$ cat src/rtl/bist_pkg.sv
// bist_pkg: shared types, polynomials and helpers for the 4x4 BIST controller
package bist_pkg;
  typedef enum logic [1:0] {IDLE, RUN, DONE} state_t;
  localparam logic [7:0] LFSR_TAPS = 8'hB8;
  localparam logic [3:0] MISR_POLY = 4'h3;
  localparam int CNT_W = 8;
  function automatic logic [3:0] misr_step(input logic [3:0] m, input logic [3:0] y);
    return {m[2:0], 1'b0} ^ (m[3] ? MISR_POLY : 4'h0) ^ y;
  endfunction
endpackage

$ cat src/rtl/bist_misr4.sv
// bist_misr4: 4-bit MISR on x^4+x+1 with seed load and absorb enable
module bist_misr4
  import bist_pkg::*;
#(
  parameter logic [3:0] SEED = 4'h0
) (
  input  logic       clk,
  input  logic       rst,
  input  logic       ld,
  input  logic       en,
  input  logic [3:0] d,
  output logic [3:0] sig,
  output logic [3:0] nxt
);
  assign nxt = misr_step(sig, d);
  // seed on reset or load, otherwise absorb when enabled
  always_ff @(posedge clk)
    if (rst || ld) sig <= SEED;
    else if (en) sig <= nxt;
endmodule

$ cat src/rtl/bist_ctrl_4x4.sv
// bist_ctrl_4x4: LFSR-driven BIST with MISR compaction; BIST_CAPTURE_PIPE_EN registers y before absorb
module bist_ctrl_4x4
  import bist_pkg::*;
#(
  parameter int         N_PATTERNS = 255,
  parameter logic [7:0] SEED       = 8'hA5,
  parameter logic [3:0] MISR_SEED  = 4'h0,
  parameter logic [3:0] GOLDEN     = 4'h0
) (
  input  logic       clk,
  input  logic       rst,
  input  logic       start,
  output logic [3:0] a,
  output logic [3:0] b,
  input  logic [3:0] y,
  output logic       busy,
  output logic       done,
  output logic       pass,
  output logic [3:0] sig
);
  localparam logic [7:0] SEED_EFF = (SEED == 8'h00) ? 8'h01 : SEED;
`ifdef BIST_CAPTURE_PIPE_EN
  localparam logic [CNT_W-1:0] LAST = CNT_W'(N_PATTERNS);
`else
  localparam logic [CNT_W-1:0] LAST = CNT_W'(N_PATTERNS - 1);
`endif
  state_t state, state_nx;
  logic [7:0] lfsr;
  logic [CNT_W-1:0] cnt;
  logic [3:0] misr_d, misr_nxt;
  logic run, last, go, absorb;
  assign run  = state == RUN;
  assign last = cnt == LAST;
  assign go   = !run && start;
  assign busy = run;
  assign done = state == DONE;
  assign a    = lfsr[3:0];
  assign b    = lfsr[7:4];
`ifdef BIST_CAPTURE_PIPE_EN
  logic [3:0] y_q;
  // one-stage capture of the circuit response; first RUN edge only fills it
  always_ff @(posedge clk)
    if (rst) y_q <= 4'h0;
    else y_q <= y;
  assign misr_d = y_q;
  assign absorb = run && cnt != '0;
`else
  assign misr_d = y;
  assign absorb = run;
`endif
  // state register
  always_ff @(posedge clk)
    if (rst) state <= IDLE;
    else state <= state_nx;
  // next state: RUN ends on the final absorb edge, start accepted outside RUN
  always_comb begin
    state_nx = state;
    state_nx = run ? (last ? DONE : RUN) : (start ? RUN : state);
  end
  // pattern generator and pattern counter
  always_ff @(posedge clk)
    if (rst || go) begin
      lfsr <= SEED_EFF;
      cnt  <= '0;
    end else if (run) begin
      lfsr <= {lfsr[6:0], ^(lfsr & LFSR_TAPS)};
      cnt  <= cnt + 1'b1;
    end
  // verdict captured from the signature being formed on the final edge
  always_ff @(posedge clk)
    if (rst || go) pass <= 1'b0;
    else if (run && last) pass <= misr_nxt == GOLDEN;
  bist_misr4 #(.SEED(MISR_SEED)) u_misr (
    .clk(clk), .rst(rst), .ld(go), .en(absorb), .d(misr_d), .sig(sig), .nxt(misr_nxt)
  );
endmodule

$ cat config.mk
export PLATFORM = asap7
export DESIGN_NAME = bist_ctrl_4x4
export DESIGN_NICKNAME = d
export VERILOG_FILES = /design/src/rtl/bist_pkg.sv /design/src/rtl/bist_misr4.sv /design/src/rtl/bist_ctrl_4x4.sv
export SDC_FILE = /design/constraint.sdc
export NUM_CORES = 1
export LEC_CHECK = 0
export BUFFER_PORTS_ARGS = -buffer_cell BUFx4_ASAP7_75t_R
export CAP_MARGIN = 25
export CORE_ASPECT_RATIO = 0.7
export CORE_UTILIZATION = 50
export CORNER = WC
export DETAILED_ROUTE_END_ITERATION = 8
export GPL_TIMING_DRIVEN = 1
export PLACE_DENSITY_LB_ADDON = 0.05
export SLEW_MARGIN = 20
export SYNTH_ARGS = -nofsm -noshare
export SYNTH_HDL_FRONTEND = slang
export SYNTH_HIERARCHICAL = 1
export SYNTH_MINIMUM_KEEP_SIZE = 0
export SYNTH_SLANG_ARGS = --single-unit
export TNS_END_PERCENT = 20
$ cat constraint.sdc
# times in ps, capacitances in fF
create_clock -name clk -period 730 [get_ports clk]
set_input_delay 36.5 -clock clk [delete_from_list [all_inputs] [get_ports clk]]
set_output_delay 36.5 -clock clk [all_outputs]
set_load 2 [all_outputs]
# Yosys cells after proc, flatten, opt, wreduce, memory -nomap -nowiden
# Index checks and enable logic that the tools add are counted.
[op_classes] bitwise=2 n_reduce_logical=7 add_sub_neg=1 n_div=0 muxes=4 magnitude_cmp=0 shifts=0 n_eq_ne=3 n_mul=0
[ops] cell="$add A8 B1 Y8 const B" n=1
[ops] cell="$eq A8 B8 Y1 const B" n=1
[ops] cell="$mux W2" n=4
[ops] cell="$reduce_xor A8 Y1" n=1
[ops] cell="$xor A4 B4 Y4" n=2
[ops] cell="$logic_not A4 Y1" n=1
[ops] cell="$eq A2 B1 Y1 const B" n=1
[ops] cell="$eq A2 B2 Y1 const B" n=1
[ops] cell="$logic_and A1 B1 Y1" n=2
[ops] cell="$reduce_bool A2 Y1" n=1
[ops] cell="$logic_not A1 Y1" n=1
[ops] cell="$logic_or A1 B1 Y1" n=1
[word_totals] elab_cells=22 rom_bits=0 memories=0 latchBits=0 ram_bits=0 out_inout_bits=15 register_bits=23

# Depth between registers and ports, before layout
# Gate-level depths: netlist of the first run.
[logic_depth] depth_word=4 ltp_mapped=8 depth_no_buf=6

# Cells and area by module
# Netlist of the first run, hierarchy kept.
[modules_own_cells] mod="bist_ctrl_4x4" cells_per_inst=103 area_each_um2=13.895 instances=1 seq_area_each_um2=5.540
[modules_own_cells] mod="bist_misr4" cells_per_inst=30 area_each_um2=4.010 instances=1 seq_area_each_um2=1.166

# Least setup slack after synthesis of the first run
# OpenSTA, ideal clock, no wires.
[synth_timing] path_type="flip-flop to flip-flop" startpoint="reg state[0]" endpoint="reg u_misr.sig[3]" n_path_buf=1 t_arrival_ps=341.0 t_required_ps=703.1 slack_ps=362.1 setup_ps=26.9 stages_incl_launch_ff=8 period_less_slack_ps=367.9 path_cell_list="DFFHQNx1 INVx1 NAND2x1 INVx2 INVx1 NAND2x1 OA211x2 BUFx6f"
[synth_between] elab_chain_cells=4
[synth_rtl] item="from (decl)" line="bist_ctrl_4x4.sv:27" source="state_t state, state_nx;"
[synth_rtl] item="from (signal assigned)" line="bist_ctrl_4x4.sv:54" source="else state <= state_nx;"
[synth_rtl] item="$eq A2 B1 Y1 (*)" line="bist_ctrl_4x4.sv:32" source="assign run = state == RUN;"
[synth_rtl] item="via busy" line="bist_ctrl_4x4.sv:16" source="output logic busy,"
[synth_rtl] item="$logic_not A1 Y1" line="bist_ctrl_4x4.sv:34" source="assign go = !run && start;"
[synth_rtl] item="$logic_and A1 B1 Y1" line="bist_ctrl_4x4.sv:34"
[synth_rtl] item="$logic_or A1 B1 Y1" line="bist_misr4.sv:18" source="if (rst || ld) sig <= SEED;"
[synth_rtl] item="to (signal assigned)" line="bist_misr4.sv:19" source="else if (en) sig <= nxt;"
[synth_rtl] item="to (decl)" line="bist_misr4.sv:12" source="output logic [3:0] sig,"
# Mark *: on every way through the listed nets, which the timed path passes. The rest lies on a longest branch.
# A chain may end at the register's enable or synchronous reset.

# Final worst setup path of the first run
[layout_timing] startpoint="reg state[0]" endpoint="out busy"
[layout_between] elab_chain_cells=1
[layout_rtl] item="$eq A2 B1 Y1" line="bist_ctrl_4x4.sv:32"
[layout_rtl] item="to (decl)" line="bist_ctrl_4x4.sv:16"
# Every way passes these cells.

==> summary by stage, run 1 <==
Clock network
The root buffer cell chosen for the clock tree is BUFx2. The clock drives 23 sinks. The number of H-tree levels is 1. The number of hold buffers added after CTS was 0. In this run, CTS created clock tree buffers numbering 3. The clock passes through at most 2 buffers. The worst-skew pair later-pin latency is 72 ps.

Once the clock tree was built, the setup fixing pass inserted 0 buffers. Post-CTS repair changed the size of 0 cells. The clock tree from TritonCTS is done. The clock slew seen by the registers of the worst setup and hold paths is 57 ps.

Synth
The post-synth design cell area is approximately 18 um2. The fraction of registers with async set or reset after synthesis is 0%. The commonest cells after synthesis are DFFHQNx1 (23), INVx1 (18), OR3x1 (12), AO21x1 (9). The count of synthesis-stage warnings from yosys is 33. Counting every net in the synthesized netlist gives 140. The biggest area consumer among synthesized cells is DFFHQNx1.

Ranked by total cell area, the synthesized netlist is headed by DFFHQNx1 (37%), OR3x1 (5.9%), BUFx6f (5.7%), OA211x2 (4.6%), XNOR2x2 (4.5%). The number of instances in the synthesized netlist is between 100 and 150. After synthesis, the largest area contributor takes up 37.5% of total cell area. The most used standard cell by instance count after synthesis is DFFHQNx1. The synthesized design contains 23 register bits. Averaged over all synthesized cells, the footprint is approximately 0.13 um2.

In the synthesized netlist the dominant register cell turns out to be DFFHQNx1. After synthesis, flip-flops and latches occupy 37.5% of the total area. The distinct cell type count of the synthesized netlist is 28.

Critical path
The worst setup path is launched from a flip-flop. In this run the worst path has a maximum fanout of 13. Traced cell by cell, the critical path runs through INVx1, NAND2x1, INVx2, BUFx4. The count of buffer and inverter cells on the critical path is 3. The destination of the worst register-to-register timing path is u_misr/sig[3]$_SDFFE_PP0P_. The number of cells on the worst reg-to-reg path is 6.

The largest individual stage delay along the critical path comes from the cell DFFHQNx1. The critical path required time is between 600 and 700 ps. The register-to-register setup slack is around 300 ps. The kind of capture point of the worst setup path is an output pin.

The critical path class is flip-flop to output pin. The largest incremental delay on the critical path is between 100 and 150 ps. The startpoint of the worst register-to-register path is state[0]$_SDFFE_PP0P_. Data on the critical path arrives at its endpoint at around 430 ps. On the critical path the largest part of the delay comes from buffers and inverters.

Timing
The final setup skew is slightly above 7 ps. The measured slew at the worst slew-check pin is roughly 150 ps. The maximum achievable frequency is about 2.1 GHz.

Across all setup checks in the final design, the least slack found is about 260 ps. Setup repair after global routing left no endpoint under its margin. Setup violations remaining at the end of the flow were counted as 0. The final hold violation count is 0. Measured against its own limit, the worst slew margin works out to 52.2%. The number of max-slew violations in the final report is 0. For the finished layout, the period the worst path requires is around 470 ps. After layout, the worst path uses between 60 and 70% of the clock period.

The final-layout setup total negative slack is 0 ps.

Global route
After global routing the overflow that remains totals 0. The number of global-route vias before repair is between 1,000 and 1,500. Global routing used around 5.5% of the available tracks across all layers. The first global-routing pass estimated approximately 450 um of wire. The maximum number of pins on one net before global-route repair is 14.

Routing
The DRC violations left is 0. In this run, the number of DRC markers left after iteration 0 of detailed routing was 73. The detail-routed via count per cell is ~6.1. Dividing the detail-routed wire length by the instance count gives roughly 1.5 um. The final layout contains routed wiring with a total length of 275 um. Once detail routing completed, the nets flagged for antenna violations numbered 0. The routed layout has 1,118 vias. The number of detailed-routing iterations run before antenna repair is 3.

Die
For this configuration, the core starts out at a cell density of between 50% and 60%. Measured along the y axis, the die boundary spans around 7.0 um. The floorplan has 18 rows. The width of the die is roughly 9.2 um.

The I/O pin count is 22. The area of the die is 64.1 um2. The placeable core area is 34.4 um2.

Power and ir drop
The power density over the cells is roughly 3000 nW/um2. VDD sags by at most roughly 0.84 mV. The leakage component of the power is roughly 260 nW.

Layout
The number of antenna diodes in the final layout is 0. The count of cells in the finished layout, fillers not included, comes to ~180. The final net count is 154. The share of cells above drive strength 1 is between 30% and 40%. The area growth from synthesis to layout is 10.3%.

Flow run
The tool flagged a number of max-cap violations equal to 0.

Hold path
The endpoint of the worst hold-timing path is state[1]$_SDFFE_PP0P_. The worst min-delay path class is input pin to flip-flop. The worst hold path begins at start. The cell depth of the worst hold path is 3.

Status
The flow ran to the end, and the final reports show no timing, DRC or antenna violations.

Placed design
During placement, the flow inserted port buffers numbering 21. The total placed cells including tap cells is around 180. The final weighted congestion in routability-driven placement is 0.485.

The placed wire-length estimate after detailed placement is around 220 um. The setup slack at placement is slightly above 300 ps.
cell type report:
type                       count  area, um2
tap                           36       1.05
timing repair buffer          21       2.14
clock buffer                   4      0.423
sequential                    23       6.71
inverter                      20      0.991
multi-input combinational     78       8.44
fill                         188       14.6
worst min-delay path, stage by stage:
cell    delay, ps
BUFx4          29
NOR2x1         12
OA21x2         34
state kept, by name, summed over array words and instances, names as in the netlist:
register,flops
u_misr/sig,4
pass,1
lfsr,8
state,2
cnt,8
power by group:
group,switching (W),leakage [nW],internal [W]
Clock,0.00000860,7.07,0.00000782
Sequential,0.00000126,63.0,0.0000307
Combinational,0.00000486,191,0.00000624
metrics by stage:
stage	area (um2)	hold WS (ps)	total power, W	utilization, %
CTS	19.8	9.58	0.0000601	57.5
floorplan	17.9	51.4	0.0000427	-
global route	19.8	5.04	0.0000615	57.5
global placement	19.3	97.4	0.0000446	56.2
detailed placement	19.3	97.2	0.0000446	56.2
finish	19.8	11.2	0.0000598	57.5
how the worst max path moves through the flow:
stage	from	to	slack [ps]	depth (start not counted)
finish	state[0]$_SDFFE_PP0P_	busy	261	4
global route	state[0]$_SDFFE_PP0P_	busy	235	4
CTS	state[0]$_SDFFE_PP0P_	busy	259	4
detailed placement	state[0]$_SDFFE_PP0P_	u_misr/sig[3]$_SDFFE_PP0P_	303	6
global placement	state[0]$_SDFFE_PP0P_	u_misr/sig[3]$_SDFFE_PP0P_	312	6
floorplan	state[0]$_SDFFE_PP0P_	u_misr/sig[3]$_SDFFE_PP0P_	362	7
kinds of logic (layout without fill, tap and decap cells):
logic type      after synthesis  count (layout)  synth area share (%)
compound gates               25              25                  14.7
xor+xnor                     12              12                  11.1
buf+inv                      32              45                  15.4
simple gates                 41              41                  21.4
flops                        23              23                  37.5
cell usage in the layout (no fill, tap or decap):
cell type,count
DFFHQNx1,23
AND2x2,4
OR2x2,1
OAI21x1,4
OR3x2,1
AND3x1,4
AND4x1,1
OA211x2,7
INVx8,1
XNOR2x2,5
NOR2x2,1
OR4x1,4
OR3x1,12
OAI22x1,1
AND4x2,1
NOR2x1,3
XNOR2x1,4
XOR2x2,3
BUFx2,3
AO21x1,9
BUFx4,21
INVx2,1
INVx1,18
AND3x2,1
OA21x2,4
OR5x1,2
NAND2x1,6
BUFx10,1
per-layer routing:
metal	part of all wire, %	global-route usage [%]	up-vias	routed length, um
M1	-	-	453	-
M2	48	13.7	598	133
M3	39	8.96	52	107
M4	7.6	2.55	15	21
M5	4.4	2.11	0	12
M6	0	0	0	0
M7	0	0	-	0
Note: power is estimated with default switching activity, not from simulation.
==> inputs of run 2 (changes only) <==
Settings changed: ABC_AREA from default to 1.
Clock period 730 ps to 445 ps, I/O delays scaled along.
==> summary by stage, run 2 <==
Critical path
The worst-case reg-to-reg path depth is 6 (unchanged). The arrival time of the worst setup path is 420 ps (was 432 ps). The kind of capture point of the worst setup path was a flip-flop (was output pin). The critical path class is flip-flop to flip-flop (was flip-flop to output pin). The destination of the worst register-to-register timing path was cnt[5]$_SDFFE_PP0P_ (was u_misr/sig[3]$_SDFFE_PP0P_). The critical path required time is 495 ps (was 694 ps).

The register-to-register setup slack is 75 ps (was 298 ps). The worst-path maximum fanout is 15 (was 13). The startpoint kind of the worst setup timing path is a flip-flop (unchanged). The startpoint of the worst register-to-register path is state[0]$_SDFFE_PP0P_ (unchanged).

Timing
Of the available clock period, the critical path in the final layout requires 83.2%. The number of max-slew violations in the final report is 0 (unchanged). The final setup skew is 6.70 ps (was 7.21 ps). The final hold violation count is 0 (unchanged). The final-layout setup total negative slack is 0 ps (unchanged). The worst relative slew slack was 60.0% (was 52.2%). The final setup violation count is 0 (unchanged).

RSZ-0062 raised after global routing: false (unchanged). The clock period could shrink to 370 ps. Static timing analysis puts the maximum clock frequency at between 2 and 3 GHz.

The measured slew at the worst slew-check pin is 128 ps (was 153 ps).

Clock network
The number of H-tree levels is 1 (unchanged). The buffer cell driving the clock tree root is BUFx2 (unchanged). The worst-skew pair later-pin latency came to 71 ps (was 72 ps). The number of clock sinks seen by CTS is 23 (unchanged). The clock slew seen by the registers of the worst setup and hold paths came to 59 ps (was 57 ps).

The post-CTS resize count came to 0 (unchanged). The number of buffers on the longest clock path is 2 (unchanged). The clock buffer count from CTS is 3 (unchanged). The clock tree from TritonCTS is done (unchanged).

Power and ir drop
The part of the total power dissipated in sequential elements is 55.7% (was 53.6%). The switching portion of total power is 27.8% (was 24.6%). The proportion of power drawn by the clock network is 22.5% (was 27.5%). The power density over the cells is 4320 nW/um2 (was 3030 nW/um2).

The internal power consumption is 0.0000678 W (was 0.0000448 W). The net switching power of the design is 0.0000262 W (was 0.0000147 W). The portion of total power attributed to combinational logic was 21.8% (was 18.9%).

The peak ir drop on the vdd network is 1.57 mV (was 0.844 mV). The leakage component of the power was 261 nW (about the same).

Routing
The post-detailed-route wirelength per cell was 1.36 um (was 1.51 um). The detail-routed via count per cell was 5.81 (was 6.14). The via count is 1,202 (was 1,118). The number of antenna-violating nets in the routed design came to 0 (unchanged).

The total detailed-routing wirelength is 282 um (was 275 um). The DRC violations left is 0 (unchanged). The number of detailed-routing iterations run before antenna repair is 4 (was 3). The number of DRC violations after detailed-routing iteration 0 was 6 (was 73).

Hold path
The origin of the worst min-delay path is start (unchanged). The endpoint of the worst hold-timing path is state[1]$_SDFFE_PP0P_ (unchanged). The worst min-delay path class was input pin to flip-flop (unchanged). The cell depth of the worst hold path is 4 (was 3).

Die
The die height was 7.08 um (was 7.01 um). The I/O pin count is 22 (unchanged). The effective utilization at floorplan is 52.7% (was 52.1%). The number of core rows came to 18 (unchanged). The area of the die is 65.4 um2 (was 64.1 um2). The placeable core area is 34.9 um2 (was 34.4 um2). The width of the die is 9.25 um (was 9.15 um).

Layout
Commonest non-fill, non-tap cells in the layout: INVx1 (23), DFFHQNx1 (23), NOR2x1 (21), BUFx4 (21), NAND2x1 (10) (was DFFHQNx1 (23), BUFx4 (21), INVx1 (18), OR3x1 (12), AO21x1 (9)). The final net count is 179 (was 154). The total non-filler cell area in the finished layout is 21.8 um2 (was 19.8 um2). The share of cells above drive strength 1 was 33.9% (was 37.7%). The count of filler cells inserted in the layout is 192 (was 188).

The synthesis-to-layout area growth was 18.5% (was 10.3%). Registers with the most flip-flops: cnt x8, lfsr x8, u_misr/sig x4 (unchanged). The footprint of the flip-flops and latches came to 6.71 um2 (unchanged). The footprint of the multi-input gates was 10.0 um2 (was 8.44 um2).

The antenna cell count is 0 (unchanged).

Synth
Leading post-synthesis cells by instance count: DFFHQNx1 (23), INVx1 (23), NOR2x1 (21), NAND2x1 (10), AO21x1 (9) (was DFFHQNx1 (23), INVx1 (18), OR3x1 (12), AO21x1 (9)). The number of nets produced by synthesis is 151 (was 140). The fraction of registers with async set or reset after synthesis is 0% (unchanged).

The top cell type's share of synthesized area is 36.5% (was 37.5%). The mean instance size in the synthesized netlist is 0.128 um2 (was 0.135 um2). The distinct cell type count of the synthesized netlist is 27 (was 28). The biggest area consumer among synthesized cells is DFFHQNx1 (unchanged).

The flip-flop and latch count after synthesis came to 23 (unchanged). The number of instances in the synthesized netlist is 144 (was 133). The post-synth design cell area is 18.4 um2 (was 17.9 um2). The count of synthesis-stage warnings from yosys is 33 (unchanged). The primary flip-flop cell chosen by synthesis mapping is DFFHQNx1 (unchanged). Most area-consuming cells after synthesis: DFFHQNx1 (36%), NOR2x1 (10%), INVx1 (5.5%), AOI21x1 (5.1%), NAND2x1 (4.8%) (was DFFHQNx1 (37%), OR3x1 (5.9%), BUFx6f (5.7%), OA211x2 (4.6%), XNOR2x2 (4.5%)). The post-synthesis sequential area ratio is 36.5% (was 37.5%).

Status
Status: complete, no violations (unchanged).

Global route
The maximum number of pins on one net before global-route repair is 16 (was 14). The total grt overflow is 0 (unchanged). The total routing resource utilization after global routing is 5.58% (was 5.54%). The number of global-route vias before repair is 1,077 (was 1,029). The wire length of the first global-routing pass was 468 um (was 454 um).

Placed design
The final weighted congestion in routability-driven placement is 0.498 (was 0.485). The placed wire-length estimate after detailed placement is 215 um (was 221 um). The count of input and output buffers came to 21 (unchanged). The cell area reported after detailed placement is 21.2 um2 (was 19.3 um2).

Flow run
The number of maximum-capacitance constraint violations is 0 (unchanged).
[run 2: cell types whose count changed after synthesis, moves of 5 or more]
| cell | before | now |
|---|---|---|
| NOR2x1 | 3 | 21 |
| OR3x1 | 12 | 3 |
| AOI21x1 | 0 | 8 |
| OA211x2 | 7 | 0 |
| INVx1 | 18 | 23 |
[run 2: area by class of cell]
cell class	instances	area share [%]
flip-flops and latches	23	30.7
repair buffers	26	11.5
multi-input cells	91	45.9
clock buffers	4	1.34
inverters	27	5.68
well taps	36	4.81
[run 2: power groups by stage]
| stage | Combinational [W] | Clock [W] | Sequential [W] |
|---|---|---|---|
| 6_report | 0.0000206 | 0.0000212 | 0.0000525 |
| 5_1_grt | 0.0000215 | 0.0000231 | 0.0000527 |
| 4_1_cts | 0.0000207 | 0.0000218 | 0.0000526 |
| 3_5_place_dp | 0.0000202 | 0 | 0.0000546 |
| 3_3_place_gp | 0.0000201 | 0 | 0.0000546 |
| 2_1_floorplan | 0.0000156 | 0 | 0.0000544 |
[run 2: worst max-delay path, cell delays in order (launching register included)]
cell      delay (ps)
DFFHQNx1         112
INVx2             30
NAND2x2           66
NOR2x2            54
NAND2x2           38
OAI21x1           22
AOI21x1           23
[run 2: cells by family (layout without fill, tap and decap cells)]
kind of cell / after synthesis / count (layout) / share of synthesized area, %
AOI/OAI and AO/OA: 28 / 28 / 16.7
xor gates and xnor gates: 8 / 8 / 7.21
buffers and inverters: 30 / 57 / 9.11
DFF: 23 / 23 / 36.5
and+or+nand+nor: 55 / 55 / 30.5
[run 2: routing by layer]
layer | wire length (um) | vias to the layer above | part of all wire [%] | global-route usage [%]
M1 | - | 492 | - | -
M4 | 19 | 18 | 6.7 | 2.28
M3 | 121 | 51 | 43 | 9.75
M2 | 130 | 641 | 46 | 13.7
M7 | 0 | - | 0 | 0
M5 | 11 | 0 | 3.9 | 1.68
M6 | 0 | 0 | 0 | 0
[run 2: per-stage QoR]
stage	power, W	hold slack, ps	cells	setup WS (ps)	util [%]
2_1_floorplan	0.0000699	13.6	144	120	-
3_3_place_gp	0.0000746	55.3	199	91.8	60.8
3_5_place_dp	0.0000747	55.9	199	86.1	60.8
4_1_cts	0.0000951	2.01	207	76.0	62.5
5_1_grt	0.0000973	1.02	207	61.9	62.5
6_report	0.0000943	4.35	207	75.0	62.5
[run 2: what timing repair did]
action,CTS,global route
hold buffers,4,0
hold endpoints to repair,4,0
setup buffers,0,0
endpoints found under the setup margin,0,0
[run 2: worst max path at each step]
stage                                      from                    endpoint  slack (ps)  cells past startpoint
after floorplan           state[1]$_SDFFE_PP0P_  u_misr/sig[1]$_SDFFE_PP0P_         120                      6
final                     state[0]$_SDFFE_PP0P_         cnt[5]$_SDFFE_PP0P_          75                      6
after global placement    state[1]$_SDFFE_PP0P_         cnt[7]$_SDFFE_PP0P_          92                      7
after CTS                 state[1]$_SDFFE_PP0P_         cnt[7]$_SDFFE_PP0P_          76                      7
after detailed placement  state[0]$_SDFFE_PP0P_         cnt[4]$_SDFFE_PP0P_          86                      5
after global routing      state[1]$_SDFFE_PP0P_         cnt[7]$_SDFFE_PP0P_          62                      7
==> inputs of run 3 (changes only) <==
Clock period 445 ps to 300 ps, I/O delays scaled along.
==> summary by stage, run 3 (synthesis gave the netlist of run 2 again) <==
Placed design
The setup slack at placement is -11.3 ps (was 86.1 ps). The placed wire-length estimate after detailed placement is 242 um (was 215 um). The final weighted congestion in routability-driven placement came to 0.528 (was 0.498). The cell area reported after detailed placement is 22.4 um2 (was 21.2 um2). The count of input and output buffers is 21 (unchanged).

Global route
The total routing resource utilization after global routing was 6.22% (was 5.58%). The global-route track usage on M4 is 2.41% (was 2.28%). The maximum number of pins on one net before global-route repair is 14 (was 16). The M2 usage in global routing is 14.2% (was 13.7%). The total grt overflow is 0 (unchanged). The M3 demand-to-capacity share in global routing came to 12.0% (was 9.75%). The layer with the highest usage after global routing is M2 (unchanged). The wire length of the first global-routing pass was 532 um (was 468 um). The number of global-route vias before repair is 1,262 (was 1,077).

Timing
The final setup skew is 8.92 ps (was 6.70 ps). The final-layout setup total negative slack is -101 ps (was 0 ps). RSZ-0062 raised after global routing: true (was false). The measured slew at the worst slew-check pin came to 78.8 ps (was 128 ps). The final hold violation count came to 0 (unchanged). The maximum achievable frequency came to 3.16 GHz (was 2.70 GHz). The worst path setup slack after routing is -16.0 ps (was 75.0 ps). The final setup violation count is 11 (was 0). The share of the clock period used by the worst path is 105% (was 83.2%). The final-layout worst hold slack was 4.98 ps (was 4.35 ps). The number of max-slew violations in the final report is 0 (unchanged). The worst relative slew slack is 75.4% (was 60.0%). The shortest clock period the worst path allows after layout is 316 ps (was 370 ps).

Routing
The number of antenna-violating nets in the routed design is 0 (unchanged). The number of detailed-routing iterations run before antenna repair was 3 (was 4). The routed length on M3 is 142 um (was 121 um). The post-detailed-route wirelength per cell is 1.33 um (was 1.36 um). The M2 wire length is 134 um (was 130 um). The DRC violations left is 0 (unchanged). The via count is 1,278 (was 1,202).

The total detailed-routing wirelength is 305 um (was 282 um). The detail-routed via count per cell came to 5.58 (was 5.81). The wire length on M4 is 18 um (was 19 um).

The number of DRC violations after detailed-routing iteration 0 was 21 (was 6).

Critical path
The critical path class was flip-flop to flip-flop (unchanged). The critical path required time was 359 ps (was 495 ps). The cell occurring most often along the worst timing path was INVx2 (was NAND2x2). The worst-path maximum fanout is 2 (was 15). The kind of capture point of the worst setup path was a flip-flop (unchanged). The worst-case reg-to-reg path depth is 7 (was 6). The cell with the biggest individual delay on the critical path is DFFHQNx1 (unchanged). The largest incremental delay on the critical path is 101 ps (was 112 ps). The startpoint kind of the worst setup timing path is a flip-flop (unchanged). The arrival time of the worst setup path was 375 ps (was 420 ps). The register-to-register setup slack is -16 ps (was 75 ps). Cell Chain, Critical Path: XOR2x1, XOR2x2, INVx2, INVx2, AND3x1, NAND3x1, AOI21x1 (was INVx2, NAND2x2, NOR2x2, NAND2x2, OAI21x1, AOI21x1).

Die
The die height is 7.08 um (unchanged). The effective utilization at floorplan was 52.7% (unchanged). The area of the die is 65.4 um2 (unchanged). The number of core rows is 18 (unchanged). The I/O pin count is 22 (unchanged). The width of the die is 9.25 um (unchanged). The placeable core area is 34.9 um2 (unchanged).

Layout
The most common cell after layout, fill and taps aside is BUFx2. The share of cells above drive strength 1 is 43.0% (was 33.9%). The footprint of the multi-input gates is 10.1 um2 (was 10.0 um2). The count of filler cells inserted in the layout is 175 (was 192). Commonest non-fill, non-tap cells in the layout: BUFx2 (24), DFFHQNx1 (23), INVx1 (21), NOR2x1 (21), BUFx4 (19) (was INVx1 (23), DFFHQNx1 (23), NOR2x1 (21), BUFx4 (21), NAND2x1 (10)). The footprint of the flip-flops and latches is 6.71 um2 (unchanged).

The total non-filler cell area in the finished layout is 24.0 um2 (was 21.8 um2). The synthesis-to-layout area growth is 30.3% (was 18.5%). The final net count is 201 (was 179). The antenna cell count is 0 (unchanged). Registers with the most flip-flops: cnt x8, lfsr x8, u_misr/sig x4 (unchanged).

Clock network
The buffer cell driving the clock tree root is BUFx2 (unchanged). The clock tree from TritonCTS is done (unchanged). The worst-skew pair later-pin latency came to 74 ps (was 71 ps).

The number of buffers on the longest clock path is 2 (unchanged). The clock buffer count from CTS is 3 (unchanged). The clock slew seen by the registers of the worst setup and hold paths is 64 ps (was 59 ps). The number of H-tree levels was 1 (unchanged). The number of clock sinks seen by CTS came to 23 (unchanged).

Power and ir drop
The proportion of power drawn by the clock network is 26.5% (was 22.5%). The internal power consumption is 0.000113 W (was 0.0000678 W). The part of the total power dissipated in sequential elements is 50.1% (was 55.7%).

The peak ir drop on the vdd network came to 2.38 mV (was 1.57 mV). The switching portion of total power is 26.7% (was 27.8%). The power density over the cells is 6430 nW/um2 (was 4320 nW/um2). The net switching power of the design is 0.0000411 W (was 0.0000262 W).

The portion of total power attributed to combinational logic is 23.4% (was 21.8%). The leakage component of the power is 309 nW (was 261 nW). The total power is 0.000154 W (was 0.0000943 W).

Status
Status: finished, violations left (was complete, no violations). The checks that failed: setup timing.

Hold path
The cell depth of the worst hold path is 4 (unchanged). The worst min-delay path class is input pin to flip-flop (unchanged).

Flow run
The number of maximum-capacitance constraint violations is 0 (unchanged).
-- run 3: changes by cell type in the layout (fill, tap and decap cells not counted), moves of 2 or more --
cell | previous run | this run
BUFx2 | 9 | 24
BUFx6f | 0 | 4
INVx2 | 4 | 6
INVx1 | 23 | 21
BUFx3 | 0 | 4
BUFx4 | 21 | 19
-- run 3: path summary, 6_finish.rpt --
| kind | endpoint | from |
|---|---|---|
| worst min register to register | pass$_SDFFE_PP0P_ | pass$_SDFFE_PP0P_ |
| worst min-delay path | state[0]$_SDFFE_PP0P_ | rst |
| worst max register to register | pass$_SDFFE_PP0P_ | u_misr/sig[0]$_SDFFE_PP0P_ |
| worst max-delay path | pass$_SDFFE_PP0P_ | u_misr/sig[0]$_SDFFE_PP0P_ |
-- run 3: timing repair --
item	CTS	global route
endpoints found under the hold margin	5	0
pin swaps	4	7
setup endpoints to repair	10	21
hold buffers	6	0
setup buffers	2	3
gates resized for setup	10	1
-- run 3: layer usage --
layer  share of wire, %  up-vias
M2                   44      671
M4                  5.9       19
M3                   47       49
M7                    0        -
M1                    -      539
M6                    0        0
M5                  3.3        0
-- run 3: critical path, delay by kind of cell, from the launching register on --
family                 cells  cell delay [ps]
XOR/XNOR                   2              105
flip-flops                 1              101
AND/OR/NAND/NOR            2               56
buffers and inverters      2               21
AO/OA/AOI/OAI              1               18
-- run 3: layout make-up --
type,instances,share of cell area (%)
sequential,23,28.0
tap,36,4.38
inverter,27,5.29
timing repair buffer,48,18.4
multi-input combinational,91,42.2
clock buffer,4,1.76
-- run 3: power groups by stage --
stage	clock network, W	logic, W	registers (W)
floorplan	0	0.0000231	0.0000806
global placement	0	0.0000333	0.0000802
detailed placement	0	0.0000336	0.0000802
CTS	0.0000418	0.0000359	0.0000772
global route	0.0000442	0.0000379	0.0000774
finish	0.0000408	0.0000361	0.0000772
-- run 3: stage by stage --
| step | util [%] | cells |
|---|---|---|
| floorplan | - | 144 |
| global placement | 64.3 | 214 |
| detailed placement | 64.3 | 214 |
| CTS | 68.0 | 226 |
| global route | 68.7 | 229 |
| finish | 68.7 | 229 |
